### src/rtl/pipe_stage_reg.sv
// Pipeline stage register with valid/ready handshake, optional 2-entry skid buffer,
// flush, and saturating stall/bubble performance counters.
module pipe_stage_reg #(
    parameter int                 DATA_W   = 128,
    parameter int                 CTRL_W   = 16,
    parameter logic [CTRL_W-1:0]  CTRL_NOP = '0,
    parameter int                 SKID     = 1
) (
    input  logic              clk,
    input  logic              rst,
    input  logic              in_valid,
    output logic              in_ready,
    input  logic [CTRL_W-1:0] in_ctrl,
    input  logic [DATA_W-1:0] in_data,
    input  logic              flush,
    output logic              out_valid,
    input  logic              out_ready,
    output logic [CTRL_W-1:0] out_ctrl,
    output logic [DATA_W-1:0] out_data,
    output logic [31:0]       stall_cnt,
    output logic [31:0]       bubble_cnt
);

    logic              main_valid_q, main_valid_d;
    logic [CTRL_W-1:0] main_ctrl_q,  main_ctrl_d;
    logic [DATA_W-1:0] main_data_q,  main_data_d;
    logic              skid_valid_q, skid_valid_d;
    logic [CTRL_W-1:0] skid_ctrl_q,  skid_ctrl_d;
    logic [DATA_W-1:0] skid_data_q,  skid_data_d;
    logic              in_ready_q,   in_ready_d;
    logic [31:0]       stall_cnt_q,  stall_cnt_d;
    logic [31:0]       bubble_cnt_q, bubble_cnt_d;

    logic accept;
    logic emit;
    logic main_free;

    // With SKID=0 the stage can take a new entry in the same cycle the old one leaves.
    assign in_ready = (SKID != 0) ? in_ready_q : (!main_valid_q || out_ready);

    assign accept    = in_valid && in_ready;
    assign emit      = main_valid_q && out_ready;
    assign main_free = !main_valid_q || emit;

    always_comb begin
        main_valid_d = main_valid_q;
        main_ctrl_d  = main_ctrl_q;
        main_data_d  = main_data_q;
        skid_valid_d = skid_valid_q;
        skid_ctrl_d  = skid_ctrl_q;
        skid_data_d  = skid_data_q;
        stall_cnt_d  = stall_cnt_q;
        bubble_cnt_d = bubble_cnt_q;

        if (main_valid_q && !out_ready && (stall_cnt_q != 32'hFFFF_FFFF)) begin
            stall_cnt_d = stall_cnt_q + 32'd1;
        end
        if (!main_valid_q && (bubble_cnt_q != 32'hFFFF_FFFF)) begin
            bubble_cnt_d = bubble_cnt_q + 32'd1;
        end

        if (flush) begin
            main_valid_d = 1'b0;
            main_ctrl_d  = CTRL_NOP;
            main_data_d  = '0;
            skid_valid_d = 1'b0;
            skid_ctrl_d  = CTRL_NOP;
            skid_data_d  = '0;
        end else if (main_free) begin
            // The skid entry is older than anything on the input, so it refills main first.
            if ((SKID != 0) && skid_valid_q) begin
                main_valid_d = 1'b1;
                main_ctrl_d  = skid_ctrl_q;
                main_data_d  = skid_data_q;
                skid_valid_d = 1'b0;
            end else if (accept) begin
                main_valid_d = 1'b1;
                main_ctrl_d  = in_ctrl;
                main_data_d  = in_data;
            end else begin
                main_valid_d = 1'b0;
                main_ctrl_d  = CTRL_NOP;
            end
        end else if ((SKID != 0) && accept) begin
            skid_valid_d = 1'b1;
            skid_ctrl_d  = in_ctrl;
            skid_data_d  = in_data;
        end

        in_ready_d = !skid_valid_d;
    end

    always_ff @(posedge clk) begin
        if (rst) begin
            main_valid_q <= 1'b0;
            main_ctrl_q  <= CTRL_NOP;
            main_data_q  <= '0;
            skid_valid_q <= 1'b0;
            skid_ctrl_q  <= CTRL_NOP;
            skid_data_q  <= '0;
            in_ready_q   <= 1'b1;
            stall_cnt_q  <= '0;
            bubble_cnt_q <= '0;
        end else begin
            main_valid_q <= main_valid_d;
            main_ctrl_q  <= main_ctrl_d;
            main_data_q  <= main_data_d;
            skid_valid_q <= skid_valid_d;
            skid_ctrl_q  <= skid_ctrl_d;
            skid_data_q  <= skid_data_d;
            in_ready_q   <= in_ready_d;
            stall_cnt_q  <= stall_cnt_d;
            bubble_cnt_q <= bubble_cnt_d;
        end
    end

    assign out_valid  = main_valid_q;
    assign out_ctrl   = main_ctrl_q;
    assign out_data   = main_data_q;
    assign stall_cnt  = stall_cnt_q;
    assign bubble_cnt = bubble_cnt_q;

endmodule

### config.mk
export PLATFORM = ihp-sg13g2
export DESIGN_NAME = pipe_stage_reg
export DESIGN_NICKNAME = d
export VERILOG_FILES = /design/src/rtl/pipe_stage_reg.sv
export SDC_FILE = /design/constraint.sdc
export NUM_CORES = 1
export LEC_CHECK = 0
export ABC_CLOCK_PERIOD_IN_PS = 1900
export BUFFER_PORTS_ARGS = -buffer_cell sg13g2_buf_2
export CORE_MARGIN = 20
export CORE_UTILIZATION = 45
export DETAILED_ROUTE_END_ITERATION = 6
export PLACE_DENSITY = 0.7
export SLEW_MARGIN = 20
export SYNTH_ARGS = -nofsm -noshare
export SYNTH_HDL_FRONTEND = slang
export SYNTH_SLANG_ARGS = --single-unit
### constraint.sdc
create_clock -name clk -period 1.9 [get_ports clk]
set_input_delay 0.19 -clock clk [delete_from_list [all_inputs] [get_ports clk]]
set_output_delay 0.19 -clock clk [all_outputs]
set_load 0.05 [all_outputs]
# Word level (Yosys, flattened, before mapping)
# Index checks and enable logic that the tools add are counted.
# totals
register_bits	355
input_bits	149
out_inout_bits	210
wordCells	36
# op_classes
add_sub_neg	2
eq_ne	2
mux	9
n_bitwise	1
n_reduce_logical	13
# op_table
operator	count
$mux 128	2
$add 32x1->32 const B	2
$ne 32x32->1 const B	2
$mux 16	2
$logic_and 1x1->1	5
$mux 1	5
$reduce_and 2->1	2
$logic_not 1->1	3
$reduce_bool 2->1	1
$reduce_or 2->1	1
$logic_or 1x1->1	1
$not 1->1	1

# Logic depth before layout (Yosys ltp)
# Gate-level depths: netlist of run 1.
# logic_depth
depth_word	5
depth_mapped	10
mapped_depth_nobuf	5

# Worst setup path after synthesis of run 1
# No wires, ideal clock.
# synth_path
kind	reg2reg
from	reg bubble_cnt_q[12], in the netlist bubble_cnt[12]
to	reg bubble_cnt_q[27], in the netlist bubble_cnt[27]
t_arrival_ps	1410
path_slack_ps	364
path_stages_with_launch	10
path_cell_list	dfrbpq_1 buf_8 and4_1 buf_8 nand4_1 buf_4 or4_1 buf_2 or4_1 a21oi_1
# synth_via
elab_chain_cells	2
elab_cells_between_ends	3
# synth_lines
item	line	rtl
start: declaration	32	logic [31:0] bubble_cnt_q, bubble_cnt_d;
start signal: assignment	113	bubble_cnt_q <= bubble_cnt_d;
parallel branches: the longest is 2 deep, another holds $add 32x1->32	-	
# Parallel ways; which one is timed is not known.
# A chain may end at the register's enable or synchronous reset.

# Worst setup path after layout of run 1
# layout_path
from	reg bubble_cnt_q[22], in the netlist bubble_cnt[22]
to	reg bubble_cnt_q[14], in the netlist bubble_cnt[14]
# layout_via
elab_chain_cells	2
# layout_lines
item	line	rtl
$ne 32x32->1	58	if (!main_valid_q && (bubble_cnt_q != 32'hFFFF_FFFF)) begin
$logic_and 1x1->1	58	
# Every way passes these cells.

==> flow_summary.rst, run 1 <==
.. list-table::
   :header-rows: 1

   * - Metric
     - Value
   * - Slew @ Worst Pin
     - between 300 and 400 ps
   * - Dominant cell type by area after synthesis
     - sg13g2_dfrbpq_1
   * - WL per Instance
     - around 25 um
   * - Delay of the slowest critical-path stage
     - between 300 and 400 ps
   * - R2r worst-path depth
     - 6
   * - Layout overhead on the synthesized area
     - 28.0%
   * - Critical-path cell with the highest stage delay
     - sg13g2_or4_1
   * - Final setup vio count
     - 0
   * - Total Routing Usage GR
     - 0.0972
   * - Detailed Route Iter0 Violations
     - between 700 and 800
   * - Post-CTS setup buffer count
     - 0
   * - Maximum number of pins on one net before global-route repair
     - 9
   * - Metal3 WL
     - ~31000 um
   * - Initial core utilization
     - 0.461
   * - Number of placed cells counting well taps
     - 2779
   * - Pins over their fanout limit
     - 0
   * - Wire length of the first global-routing pass
     - about 110000 um
   * - # clock sinks
     - ~360
   * - Setup slack on the worst flop-to-flop path
     - around 270 ps
   * - Number of nets at the end of the flow
     - roughly 3000
   * - Via count of the first global-routing pass
     - roughly 16000
   * - Source-to-sink clock delay at the later pin of the worst-skew pair
     - roughly 340 ps
   * - Most frequent cells after synthesis
     - sg13g2_nand2_1, sg13g2_dfrbpq_1, sg13g2_a21oi_1
   * - Clock buffer count from CTS
     - 54
   * - Yosys reg bits
     - between 300 and 400
   * - First-pass detailed-route iteration total
     - 4
   * - Hold violation total from the final report
     - 0
   * - Number of ports placed on the die boundary
     - ~360
   * - Min Tclk post-route
     - approximately 1600 ps
   * - Top flip-flop cell by instance count after synthesis
     - sg13g2_dfrbpq_1
   * - Share of final-layout standard cells stronger than drive strength 1
     - 0.157
   * - Number of diodes
     - 0
   * - FMAX
     - ~0.6 GHz
   * - Detailed-routing wirelength on Metal2
     - 39300 um
   * - Mapped Avg Cell Area
     - around 16 um^2
   * - Number of different library cells in the post-synthesis netlist
     - 34
   * - Largest cells by area after synthesis
     - sg13g2_dfrbpq_1, sg13g2_nand2_1, sg13g2_a21oi_1, sg13g2_o21ai_1, sg13g2_nor2b_1
   * - Taps Inserted
     - 0
   * - Outcome
     - finished, final reports clean
   * - Critical Path Start Type
     - flop
   * - Std-Cell Rows
     - a little under 70
   * - Final worst setup slack
     - roughly 270 ps
   * - Number of resized instances in the post-cts repair step
     - 0
   * - R2R Path End
     - bubble_cnt[14]$_SDFFE_PP0P_
   * - Total via count after detailed routing
     - roughly 16000
   * - Top layer reached by signal wires
     - Metal4
   * - Clock tree root driver cell
     - sg13g2_buf_8
   * - Startpoint of the worst hold path
     - in_data[125]
   * - Fin. max-slew vios
     - 0
   * - Total wirelength of the detailed-routed design
     - 72300 um
   * - Share of the clock period used by the worst path after layout
     - 0.859
   * - Maximum count of clock buffers along a single path
     - 3
   * - Overall die width
     - roughly 310 um
   * - Final sum of negative setup slack
     - 0 ps
   * - Hold path cells
     - 3
   * - Power density of the placed cells
     - 433 nW/um^2
   * - Critical path required time
     - 2110 ps
   * - Worst-path clk slew
     - about 30 ps
   * - Peak ir drop on the vdd network
     - approximately 0.009 V
   * - Area share of the leading cell type in the synthesized netlist
     - 0.542
   * - Leak
     - 1990 nW
   * - Sequential fraction of the synthesis area
     - 0.542
   * - Antenna violations before repair
     - 0
   * - Number of buffers inserted for hold repair after clock tree synthesis
     - 19
   * - Destination of the worst hold path
     - skid_data_q[125]$_SDFFE_PP0P_
   * - Worst Skew
     - about 9 ps
   * - Non-filler instance count after layout
     - just under 3000
   * - Critical path, cell by cell
     - nand4_1 -> or4_1 -> nor3_2 -> buf_1 -> nor3_1 -> mux2_1
   * - Area of the mapped netlist
     - between 30000 and 40000 um^2
   * - Max-Cap Viols
     - 0
   * - Post-synthesis cell count
     - 2025
   * - Yosys warns
     - 1
   * - Final ANT Viol Nets
     - 0
   * - Wire length on Metal4
     - about 1500 um
   * - CTS tree
     - done
   * - Port bufs
     - 358
   * - Total Die Area
     - 94300 um^2
   * - Unrepaired setup endpoints after global routing
     - false
   * - Weighted congestion reported at the end of routability-driven placement
     - 0.567
   * - Kind of capture point of the worst setup path
     - flop
   * - Type of the worst setup path
     - flop to flop
   * - Slew margin rel.
     - 0.868
   * - Final core area utilization
     - 0.590
   * - Total congestion overflow after global routing
     - 0
   * - Floorplan Core Area
     - just under 70000 um^2
   * - Critical path arrival
     - 1850 ps
   * - Maximum level of the CTS H-tree
     - 3
   * - Pre-CTS setup slack
     - ~270 ps
   * - Per-cell via count in the routed design
     - between 5 and 6
   * - Final cell area excluding filler cells
     - ~40000 um^2
   * - Worst-path maximum fanout
     - 8
   * - Hpwl dp
     - ~58000 um
   * - Filler cell count in the final layout
     - ~3800
   * - Height of the die
     - roughly 310 um
   * - Cell Area, Placed
     - 37900 um^2
   * - Most numerous cell in the Yosys netlist
     - sg13g2_nand2_1
   * - Number of design rule violations left after detail routing
     - 0
   * - Type of the tightest min-delay check
     - primary input to flop
   * - Worst reg2reg path startpoint
     - bubble_cnt[22]$_SDFFE_PP0P_
## worst max-delay path, delay by kind of cell, from the launching register on
kind / cells / cell delay [ps]
AND/OR/NAND/NOR: 4 / 940
flip-flops: 1 / 260
buffers and inverters: 1 / 190
multiplexers: 1 / 130
## cell families (layout without fill, tap and decap cells)
group	Yosys count	after routing	share of synthesized area
compound gates	495	495	0.140
simple gates	923	923	0.237
other cells	1	355	0.000226
mux	28	28	0.0158
xor+xnor	8	8	0.00362
flops	355	355	0.542
buf+inv	215	717	0.0612
## layer usage
layer	global-route usage	up-vias
Metal4	0.000589	0
Metal1	-	8356
Metal3	0.155	281
Metal5	0	-
Metal2	0.242	7009
## layout make-up
cell class / instances / area (um^2) / share of cell area
Inverter: 12 / 65.3 / 0.00159
Timing Repair Buffer: 647 / 5890 / 0.143
Multi-Input combinational cell: 1454 / 12700 / 0.310
Tie cell: 355 / 2580 / 0.0627
Clock buffer: 58 / 2430 / 0.0592
Sequential cell: 355 / 17400 / 0.423
## through the flow
| step | hold slack (ps) | total power [mW] |
|---|---|---|
| after floorplan | 278 | 11.1 |
| after global placement | 285 | 11.5 |
| after detailed placement | 291 | 11.6 |
| after CTS | 0.401 | 17.9 |
| after global routing | 0.358 | 18.3 |
| final | 38.3 | 17.8 |
## how the worst max path moves through the flow
stage,from,to,slack [ps]
6_report,bubble_cnt[22]$_SDFFE_PP0P_,bubble_cnt[14]$_SDFFE_PP0P_,270
2_1_floorplan,bubble_cnt[12]$_SDFFE_PP0P_,bubble_cnt[27]$_SDFFE_PP0P_,360
3_3_place_gp,bubble_cnt[22]$_SDFFE_PP0P_,bubble_cnt[14]$_SDFFE_PP0P_,340
3_5_place_dp,out_valid$_SDFFE_PP0P_,skid_data_q[86]$_SDFFE_PP0P_,270
4_1_cts,out_valid$_SDFFE_PP0P_,skid_data_q[86]$_SDFFE_PP0P_,250
5_1_grt,out_valid$_SDFFE_PP0P_,skid_data_q[79]$_SDFFE_PP0P_,100
## registers in the layout, summed over array words and instances (netlist names)
register / count
out_data: 128
skid_data_q: 128
bubble_cnt: 32
stall_cnt: 32
out_ctrl: 16
skid_ctrl_q: 16
in_ready: 1
out_valid: 1
skid_valid_q: 1
## cells in the final DEF, fill, tap and decap left out, types with 49 or more instances in the layout
cell | netlist | final
sg13g2_nor2_1 | 156 | 156
sg13g2_buf_16 | 0 | 49
sg13g2_buf_2 | 72 | 371
sg13g2_dfrbpq_1 | 355 | 355
sg13g2_nor2b_1 | 143 | 143
sg13g2_nand2_1 | 458 | 458
sg13g2_buf_1 | 105 | 222
sg13g2_a21oi_1 | 330 | 330
sg13g2_o21ai_1 | 162 | 162
sg13g2_tiehi | 1 | 355
## where the power goes
| part | internal (mW) | switching (mW) | total, mW |
|---|---|---|---|
| clock | 4.07 | 2.19 | 6.27 |
| combinational | 0.418 | 0.756 | 1.17 |
| sequential | 10.3 | 0.0635 | 10.4 |
Note: power is estimated with default switching activity, not from simulation.
==> run 2: changes to the inputs <==
--- a/config.mk
+++ b/config.mk
@@ -10,6 +10,7 @@
 export CORE_MARGIN = 20
 export CORE_UTILIZATION = 45
 export DETAILED_ROUTE_END_ITERATION = 6
+export GPL_TIMING_DRIVEN = 0
 export PLACE_DENSITY = 0.7
 export SLEW_MARGIN = 20
 export SYNTH_ARGS = -nofsm -noshare
==> flow_summary.rst, run 2 (synthesis gave the netlist of run 1 again) <==
.. list-table::
   :header-rows: 1

   * - Metric
     - Value
   * - Pins over their fanout limit
     - 0 (unchanged)
   * - Most used cells in the layout excluding fill and tap cells
     - sg13g2_nand2_1, sg13g2_buf_2, sg13g2_dfrbpq_1, sg13g2_tiehi, sg13g2_a21oi_1
   * - Weighted congestion reported at the end of routability-driven placement
     - 0.568 (+0.30%)
   * - Layout overhead on the synthesized area
     - 31.1%
   * - Total via count after detailed routing
     - 16500 (+5.5%)
   * - Clock Power Share
     - 0.352 (about the same)
   * - Critical path, cell by cell
     - buf_8 -> nor2b_1 -> buf_4 -> and3_1 -> buf_2 -> buf_4 -> buf_4 -> buf_2 -> buf_2 -> buf_2 -> nand2_1 -> a21oi_1
   * - Critical-path cell with the highest stage delay
     - sg13g2_dfrbpq_1
   * - Peak ir drop on the vdd network
     - 0.0118 V (+33%)
   * - Share of the clock period used by the worst path after layout
     - 0.940 (+0.0809)
   * - Via count of the first global-routing pass
     - 16700 (+6.2%)
   * - Destination of the worst hold path
     - skid_data_q[28]$_SDFFE_PP0P_
   * - Critical Path Start Type
     - flop
   * - Total congestion overflow after global routing
     - 0 (unchanged)
   * - Unrepaired setup endpoints after global routing
     - false
   * - Internal Power
     - 14.8 mW (about the same)
   * - Maximum level of the CTS H-tree
     - 3 (unchanged)
   * - Hold violation total from the final report
     - 0 (unchanged)
   * - Final worst setup slack
     - 113 ps (-154 ps)
   * - Critical path required time
     - 2100 ps (about the same)
   * - Hold path cells
     - 3 (unchanged)
   * - Delay of the slowest critical-path stage
     - 230 ps (-140 ps)
   * - Part of the total power dissipated in combinational logic
     - 0.069 (+0.003)
   * - Number of diodes
     - 0 (unchanged)
   * - Min Tclk post-route
     - 1790 ps (+154 ps)
   * - Clock buffer count from CTS
     - 54 (unchanged)
   * - Wire length of the first global-routing pass
     - 121000 um (+11%)
   * - Hpwl dp
     - 66200 um (+13%)
   * - Taps Inserted
     - 0 (unchanged)
   * - R2r worst-path depth
     - 12 (+6)
   * - Clock tree root driver cell
     - sg13g2_buf_8
   * - Fin. max-slew vios
     - 0 (unchanged)
   * - Std-Cell Rows
     - 69 (unchanged)
   * - Overall die width
     - 307 um (unchanged)
   * - Per-cell via count in the routed design
     - 5.55 (+2.1%)
   * - Worst-path clk slew
     - 30 ps (about the same)
   * - WL per Instance
     - 27.4 um (+9.1%)
   * - Port bufs
     - 357 (-0.28%)
   * - Type of the tightest min-delay check
     - primary input to flop
   * - Critical path arrival
     - 1990 ps (+140 ps)
   * - Worst-path maximum fanout
     - 8 (unchanged)
   * - Antenna violations before repair
     - 0 (unchanged)
   * - Crit path max-delay family
     - buffers and inverters
   * - Slew margin rel.
     - 0.862 (-0.00575)
   * - Non-filler instance count after layout
     - 2976 (+3.3%)
   * - Wire length on Metal4
     - 2680 um (+84%)
   * - CP most frequent cell
     - sg13g2_buf_2
   * - Power density of the placed cells
     - 425 nW/um^2 (-2.0%)
   * - Height of the die
     - 307 um (unchanged)
   * - Slew @ Worst Pin
     - 347 ps (+14.4 ps)
   * - Pre-CTS setup slack
     - -315 ps (-581 ps)
   * - Max-Cap Viols
     - 0 (unchanged)
   * - Share of total power in sequential cells
     - 0.579 (-0.003)
   * - Most common cell after layout, fill and taps aside
     - sg13g2_nand2_1
   * - Final sum of negative setup slack
     - 0 ps (unchanged)
   * - Top layer reached by signal wires
     - Metal5
   * - FMAX
     - 0.560 GHz (-8.6%)
   * - Maximum count of clock buffers along a single path
     - 3 (unchanged)
   * - Detailed Route Iter0 Violations
     - 938 (+23%)
   * - Metal3 WL
     - 35200 um (+12%)
   * - Setup slack on the worst flop-to-flop path
     - 110 ps (-150 ps)
   * - Total Routing Usage GR
     - 0.110 (+0.0127)
   * - Number of design rule violations left after detail routing
     - 0 (unchanged)
   * - Switching Share
     - 0.172 (+0.00266)
   * - Number of nets at the end of the flow
     - 3123 (+3.1%)
   * - Startpoint of the worst hold path
     - in_data[28]
   * - Total wirelength of the detailed-routed design
     - 81400 um (+13%)
   * - Initial core utilization
     - 0.461 (unchanged)
   * - Type of the worst setup path
     - flop to flop
   * - CTS tree
     - done
   * - Share of final-layout standard cells stronger than drive strength 1
     - 0.180 (+0.0239)
   * - Final setup vio count
     - 0 (unchanged)
   * - Floorplan Core Area
     - 69600 um^2 (unchanged)
   * - Number of placed cells counting well taps
     - 2876 (+3.5%)
   * - NetSw
     - 3.07 mW (+2.0%)
   * - Kind of capture point of the worst setup path
     - flop
   * - Worst reg2reg path startpoint
     - out_valid$_SDFFE_PP0P_
   * - Outcome
     - finished, final reports clean
   * - Crit path buf inv count
     - 8 (+7)
   * - CP startpoint
     - out_valid$_SDFFE_PP0P_
   * - Total Die Area
     - 94300 um^2 (unchanged)
   * - First-pass detailed-route iteration total
     - 4 (unchanged)
   * - Number of ports placed on the die boundary
     - 359 (unchanged)
   * - Maximum number of pins on one net before global-route repair
     - 9 (unchanged)
   * - Source-to-sink clock delay at the later pin of the worst-skew pair
     - 340 ps (about the same)
   * - Detailed-routing wirelength on Metal2
     - 43400 um (+10%)
   * - Leak
     - 1940 nW (-2.4%)
   * - R2R Path End
     - skid_ctrl_q[3]$_SDFFE_PP0P_
   * - Final ANT Viol Nets
     - 0 (unchanged)
   * - # clock sinks
     - 355 (unchanged)
   * - Worst Skew
     - 8.20 ps (-0.821 ps)
   * - Post-CTS setup buffer count
     - 0 (unchanged)
-- run 2: what timing repair did --
| action | CTS | global route |
|---|---|---|
| setup endpoints to repair | 60 | 107 |
| hold buffers | 29 | 13 |
| hold endpoints to repair | 29 | 13 |
| gates resized for setup | 6 | 8 |
-- run 2: area by class of cell --
| cell class | instances | area, um^2 |
|---|---|---|
| flip-flops and latches | 355 | 17400 |
| clock buffers | 58 | 2430 |
| tie cells | 355 | 2580 |
| fillers | 3799 | 27500 |
| repair buffers | 539 | 4970 |
| plain buffers | 203 | 1910 |
| multi-input cells | 1454 | 12700 |
| inverters | 12 | 65.3 |
-- run 2: through the flow --
stage	power [mW]	utilization	hold WS (ps)	instance area (um^2)
global route	18.3	0.605	0.0790	42100
finish	17.9	0.605	38.0	42100
detailed placement	11.6	0.559	289	38900
floorplan	11.1	-	278	34700
CTS	17.9	0.601	0.228	41900
global placement	11.5	0.545	282	37900
-- run 2: routing by layer --
layer   track usage  vias to the layer above
Metal1            -                     8544
Metal2        0.276                     7555
Metal3        0.171                      397
Metal4      0.00268                        7
Metal5            0                        -
-- run 2: worst max-delay path by stage --
stage / end / slack [ps] / cells after the start
after global routing: skid_ctrl_q[3]$_SDFFE_PP0P_ / 2 / 12
after CTS: out_data[104]$_SDFFE_PP0P_ / 30 / 12
after global placement: skid_data_q[123]$_SDFFE_PP0P_ / 370 / 9
after detailed placement: skid_ctrl_q[3]$_SDFFE_PP0P_ / -310 / 12
after floorplan: bubble_cnt[27]$_SDFFE_PP0P_ / 360 / 9
final: skid_ctrl_q[3]$_SDFFE_PP0P_ / 110 / 12
-- run 2: worst register-to-register path, delay by kind of cell (launching register included) --
kind / cells / stage delay (ps)
compound gates: 1 / 100
buf+inv: 8 / 1010
flops: 1 / 230
simple gates: 3 / 310
-- run 2: power groups by stage --
stage | clock [mW] | combinational, mW | sequential, mW
after floorplan | 0 | 0.492 | 10.6
after global placement | 0 | 1.08 | 10.4
after detailed placement | 0 | 1.15 | 10.4
after CTS | 6.36 | 1.19 | 10.4
after global routing | 6.61 | 1.34 | 10.4
final | 6.29 | 1.23 | 10.4
==> run 3: changes to the inputs <==
--- a/config.mk
+++ b/config.mk
@@ -9,6 +9,7 @@
 export BUFFER_PORTS_ARGS = -buffer_cell sg13g2_buf_2
 export CORE_MARGIN = 20
 export CORE_UTILIZATION = 45
+export CTS_BUF_LIST = sg13g2_buf_8
 export DETAILED_ROUTE_END_ITERATION = 6
 export GPL_TIMING_DRIVEN = 0
 export PLACE_DENSITY = 0.7
==> flow_summary.rst, run 3 (synthesis gave the netlist of run 1 again) <==
.. list-table::
   :header-rows: 1

   * - Metric
     - Value
   * - Outcome
     - finished, final reports clean
   * - Worst Skew
     - 10.1 ps (+1.89 ps)
   * - Total congestion overflow after global routing
     - 0 (unchanged)
   * - Port bufs
     - 357 (unchanged)
   * - Leak
     - 2000 nW (+2.9%)
   * - Unrepaired setup endpoints after global routing
     - false
   * - Cell Area, Placed
     - 38900 um^2 (unchanged)
   * - Number of ports placed on the die boundary
     - 359 (unchanged)
   * - Hold path cells
     - 3 (unchanged)
   * - Slew @ Worst Pin
     - 326 ps (-20.4 ps)
   * - # clock sinks
     - 355 (unchanged)
   * - Worst reg2reg path startpoint
     - out_valid$_SDFFE_PP0P_
   * - Max-Cap Viols
     - 0 (unchanged)
   * - Total Die Area
     - 94300 um^2 (unchanged)
   * - Type of the worst setup path
     - flop to flop
   * - Clock tree root driver cell
     - sg13g2_buf_8
   * - Maximum number of pins on one net before global-route repair
     - 9 (unchanged)
   * - R2R Path End
     - skid_ctrl_q[3]$_SDFFE_PP0P_
   * - Clock buffer count from CTS
     - 54 (unchanged)
   * - Detailed Route Iter0 Violations
     - 961 (+2.5%)
   * - Internal Power
     - 12.9 mW (-13%)
   * - Most common cell after layout, fill and taps aside
     - sg13g2_nand2_1
   * - Filler cell count in the final layout
     - 3947 (+3.9%)
   * - Switching Share
     - 0.176 (+0.00421)
   * - Layout overhead on the synthesized area
     - 25.6%
   * - Wire length of the first global-routing pass
     - 119000 um (-1.2%)
   * - Maximum level of the CTS H-tree
     - 3 (unchanged)
   * - Final cell area excluding filler cells
     - 40300 um^2 (-4.2%)
   * - Height of the die
     - 307 um (unchanged)
   * - Pins over their fanout limit
     - 0 (unchanged)
   * - Source-to-sink clock delay at the later pin of the worst-skew pair
     - 310 ps (-30 ps)
   * - First-pass detailed-route iteration total
     - 5 (+1)
   * - Slew margin rel.
     - 0.870 (+0.00812)
   * - Std-Cell Rows
     - 69 (unchanged)
   * - Final setup vio count
     - 0 (unchanged)
   * - Power density of the placed cells
     - 388 nW/um^2 (-8.7%)
   * - Final worst setup slack
     - 142 ps (+28.6 ps)
   * - Overall die width
     - 307 um (unchanged)
   * - Critical path arrival
     - 1950 ps (-40 ps)
   * - Taps Inserted
     - 0 (unchanged)
   * - Most used cells in the layout excluding fill and tap cells
     - sg13g2_nand2_1, sg13g2_buf_2, sg13g2_dfrbpq_1, sg13g2_tiehi, sg13g2_a21oi_1
   * - Clock Power Share
     - 0.264 (-0.088)
   * - Hpwl dp
     - 66200 um (unchanged)
   * - Per-cell via count in the routed design
     - 5.60 (+0.91%)
   * - Via count of the first global-routing pass
     - 16500 (-0.89%)
   * - Pre-CTS setup slack
     - -315 ps (unchanged)
   * - Initial core utilization
     - 0.461 (unchanged)
   * - Critical path required time
     - 2090 ps (about the same)
   * - NetSw
     - 2.75 mW (-10%)
   * - CTS tree
     - done
   * - Total Routing Usage GR
     - 0.109 (-0.00110)
   * - Weighted congestion reported at the end of routability-driven placement
     - 0.568 (unchanged)
   * - Number of diodes
     - 0 (unchanged)
   * - R2r worst-path depth
     - 12 (unchanged)
   * - Min Tclk post-route
     - 1760 ps (-28.6 ps)
   * - Non-filler instance count after layout
     - 2936 (-1.3%)
   * - Total via count after detailed routing
     - 16400 (-0.45%)
   * - Part of the total power dissipated in combinational logic
     - 0.075 (+0.006)
   * - FMAX
     - 0.569 GHz (+1.6%)
   * - Startpoint of the worst hold path
     - in_data[116]
   * - Peak ir drop on the vdd network
     - 0.0123 V (+3.9%)
   * - Final sum of negative setup slack
     - 0 ps (unchanged)
   * - Kind of capture point of the worst setup path
     - flop
   * - Share of total power in sequential cells
     - 0.661 (+0.082)
   * - Number of design rule violations left after detail routing
     - 0 (unchanged)
   * - Antenna violations before repair
     - 0 (unchanged)
   * - WL per Instance
     - 27.5 um (+0.37%)
   * - Critical Path Start Type
     - flop
   * - Number of nets at the end of the flow
     - 3081 (-1.3%)
   * - Number of placed cells counting well taps
     - 2876 (unchanged)
   * - Destination of the worst hold path
     - skid_data_q[116]$_SDFFE_PP0P_
   * - Fin. max-slew vios
     - 0 (unchanged)
   * - Hold violation total from the final report
     - 0 (unchanged)
   * - Final ANT Viol Nets
     - 0 (unchanged)
   * - Post-CTS setup buffer count
     - 0 (unchanged)
   * - Total wirelength of the detailed-routed design
     - 80600 um (-0.98%)
   * - Worst-path maximum fanout
     - 8 (unchanged)
   * - Setup slack on the worst flop-to-flop path
     - 140 ps (+30 ps)
   * - Worst-path clk slew
     - 30 ps (about the same)
   * - Maximum count of clock buffers along a single path
     - 3 (unchanged)
   * - Type of the tightest min-delay check
     - primary input to flop
   * - Floorplan Core Area
     - 69600 um^2 (unchanged)
   * - Share of the clock period used by the worst path after layout
     - 0.925 (-0.0150)
   * - Share of final-layout standard cells stronger than drive strength 1
     - 0.183 (+0.00246)
## run 3: metal layers
layer | wire length (um) | part of all wire | up-vias | track usage
Metal2 | 43100 | 0.53 | 7573 | 0.273
Metal3 | 35100 | 0.44 | 395 | 0.171
Metal1 | - | - | 8461 | -
Metal5 | 0 | 0 | - | 0
Metal4 | 2470 | 0.031 | 0 | 0.00136
## run 3: final cells by class
cell class | instances | area, um^2 | area share
timing repair buffer | 497 | 4280 | 0.106
sequential | 355 | 17400 | 0.431
buffer | 203 | 1910 | 0.0473
tie | 355 | 2580 | 0.0639
inverter | 12 | 65.3 | 0.00162
clock inverter | 3 | 20.0 | 0.000495
multi-input combinational | 1454 | 12700 | 0.316
clock buffer | 57 | 1340 | 0.0333
## run 3: power by group through the flow
stage / Sequential [mW] / Clock (mW) / Combinational [mW]
floorplan: 10.6 / 0 / 0.492
global placement: 10.4 / 0 / 1.08
detailed placement: 10.4 / 0 / 1.15
CTS: 10.3 / 4.17 / 1.16
global route: 10.3 / 4.44 / 1.28
finish: 10.3 / 4.13 / 1.17
## run 3: critical path, stage by stage, from the launching register on
cell             delay [ps]
sg13g2_dfrbpq_1         220
sg13g2_buf_8            100
sg13g2_nor2b_1          100
sg13g2_buf_4            140
sg13g2_and3_1           130
sg13g2_buf_2             80
sg13g2_buf_4            150
sg13g2_buf_4            130
sg13g2_buf_2            140
sg13g2_buf_2            120
sg13g2_buf_2            140
sg13g2_nand2_1           80
sg13g2_a21oi_1           80
## run 3: worst max path at each step
| stage | from | to | slack, ps | cells after the start |
|---|---|---|---|---|
| after detailed placement | out_valid$_SDFFE_PP0P_ | skid_ctrl_q[3]$_SDFFE_PP0P_ | -310 | 12 |
| after CTS | out_valid$_SDFFE_PP0P_ | out_data[42]$_SDFFE_PP0P_ | 20 | 12 |
| after floorplan | bubble_cnt[12]$_SDFFE_PP0P_ | bubble_cnt[27]$_SDFFE_PP0P_ | 360 | 9 |
| after global routing | out_valid$_SDFFE_PP0P_ | skid_ctrl_q[3]$_SDFFE_PP0P_ | 7 | 12 |
| after global placement | out_valid$_SDFFE_PP0P_ | skid_data_q[123]$_SDFFE_PP0P_ | 370 | 9 |
| final | out_valid$_SDFFE_PP0P_ | skid_ctrl_q[3]$_SDFFE_PP0P_ | 140 | 12 |
## run 3: metrics by stage
stage | total power, mW | hold WS [ps] | utilization
floorplan | 11.1 | 278 | -
global placement | 11.5 | 282 | 0.545
detailed placement | 11.6 | 289 | 0.559
CTS | 15.7 | 13.1 | 0.579
global route | 16.1 | 2.86 | 0.579
finish | 15.6 | 49.8 | 0.579
## run 3: repair_timing
action / in CTS / in global routing
pin swaps: 0 / 0
setup endpoints to repair: 60 / 108
hold endpoints to repair: 0 / 0
hold buffers: 0 / 0
gates resized for setup: 6 / 7
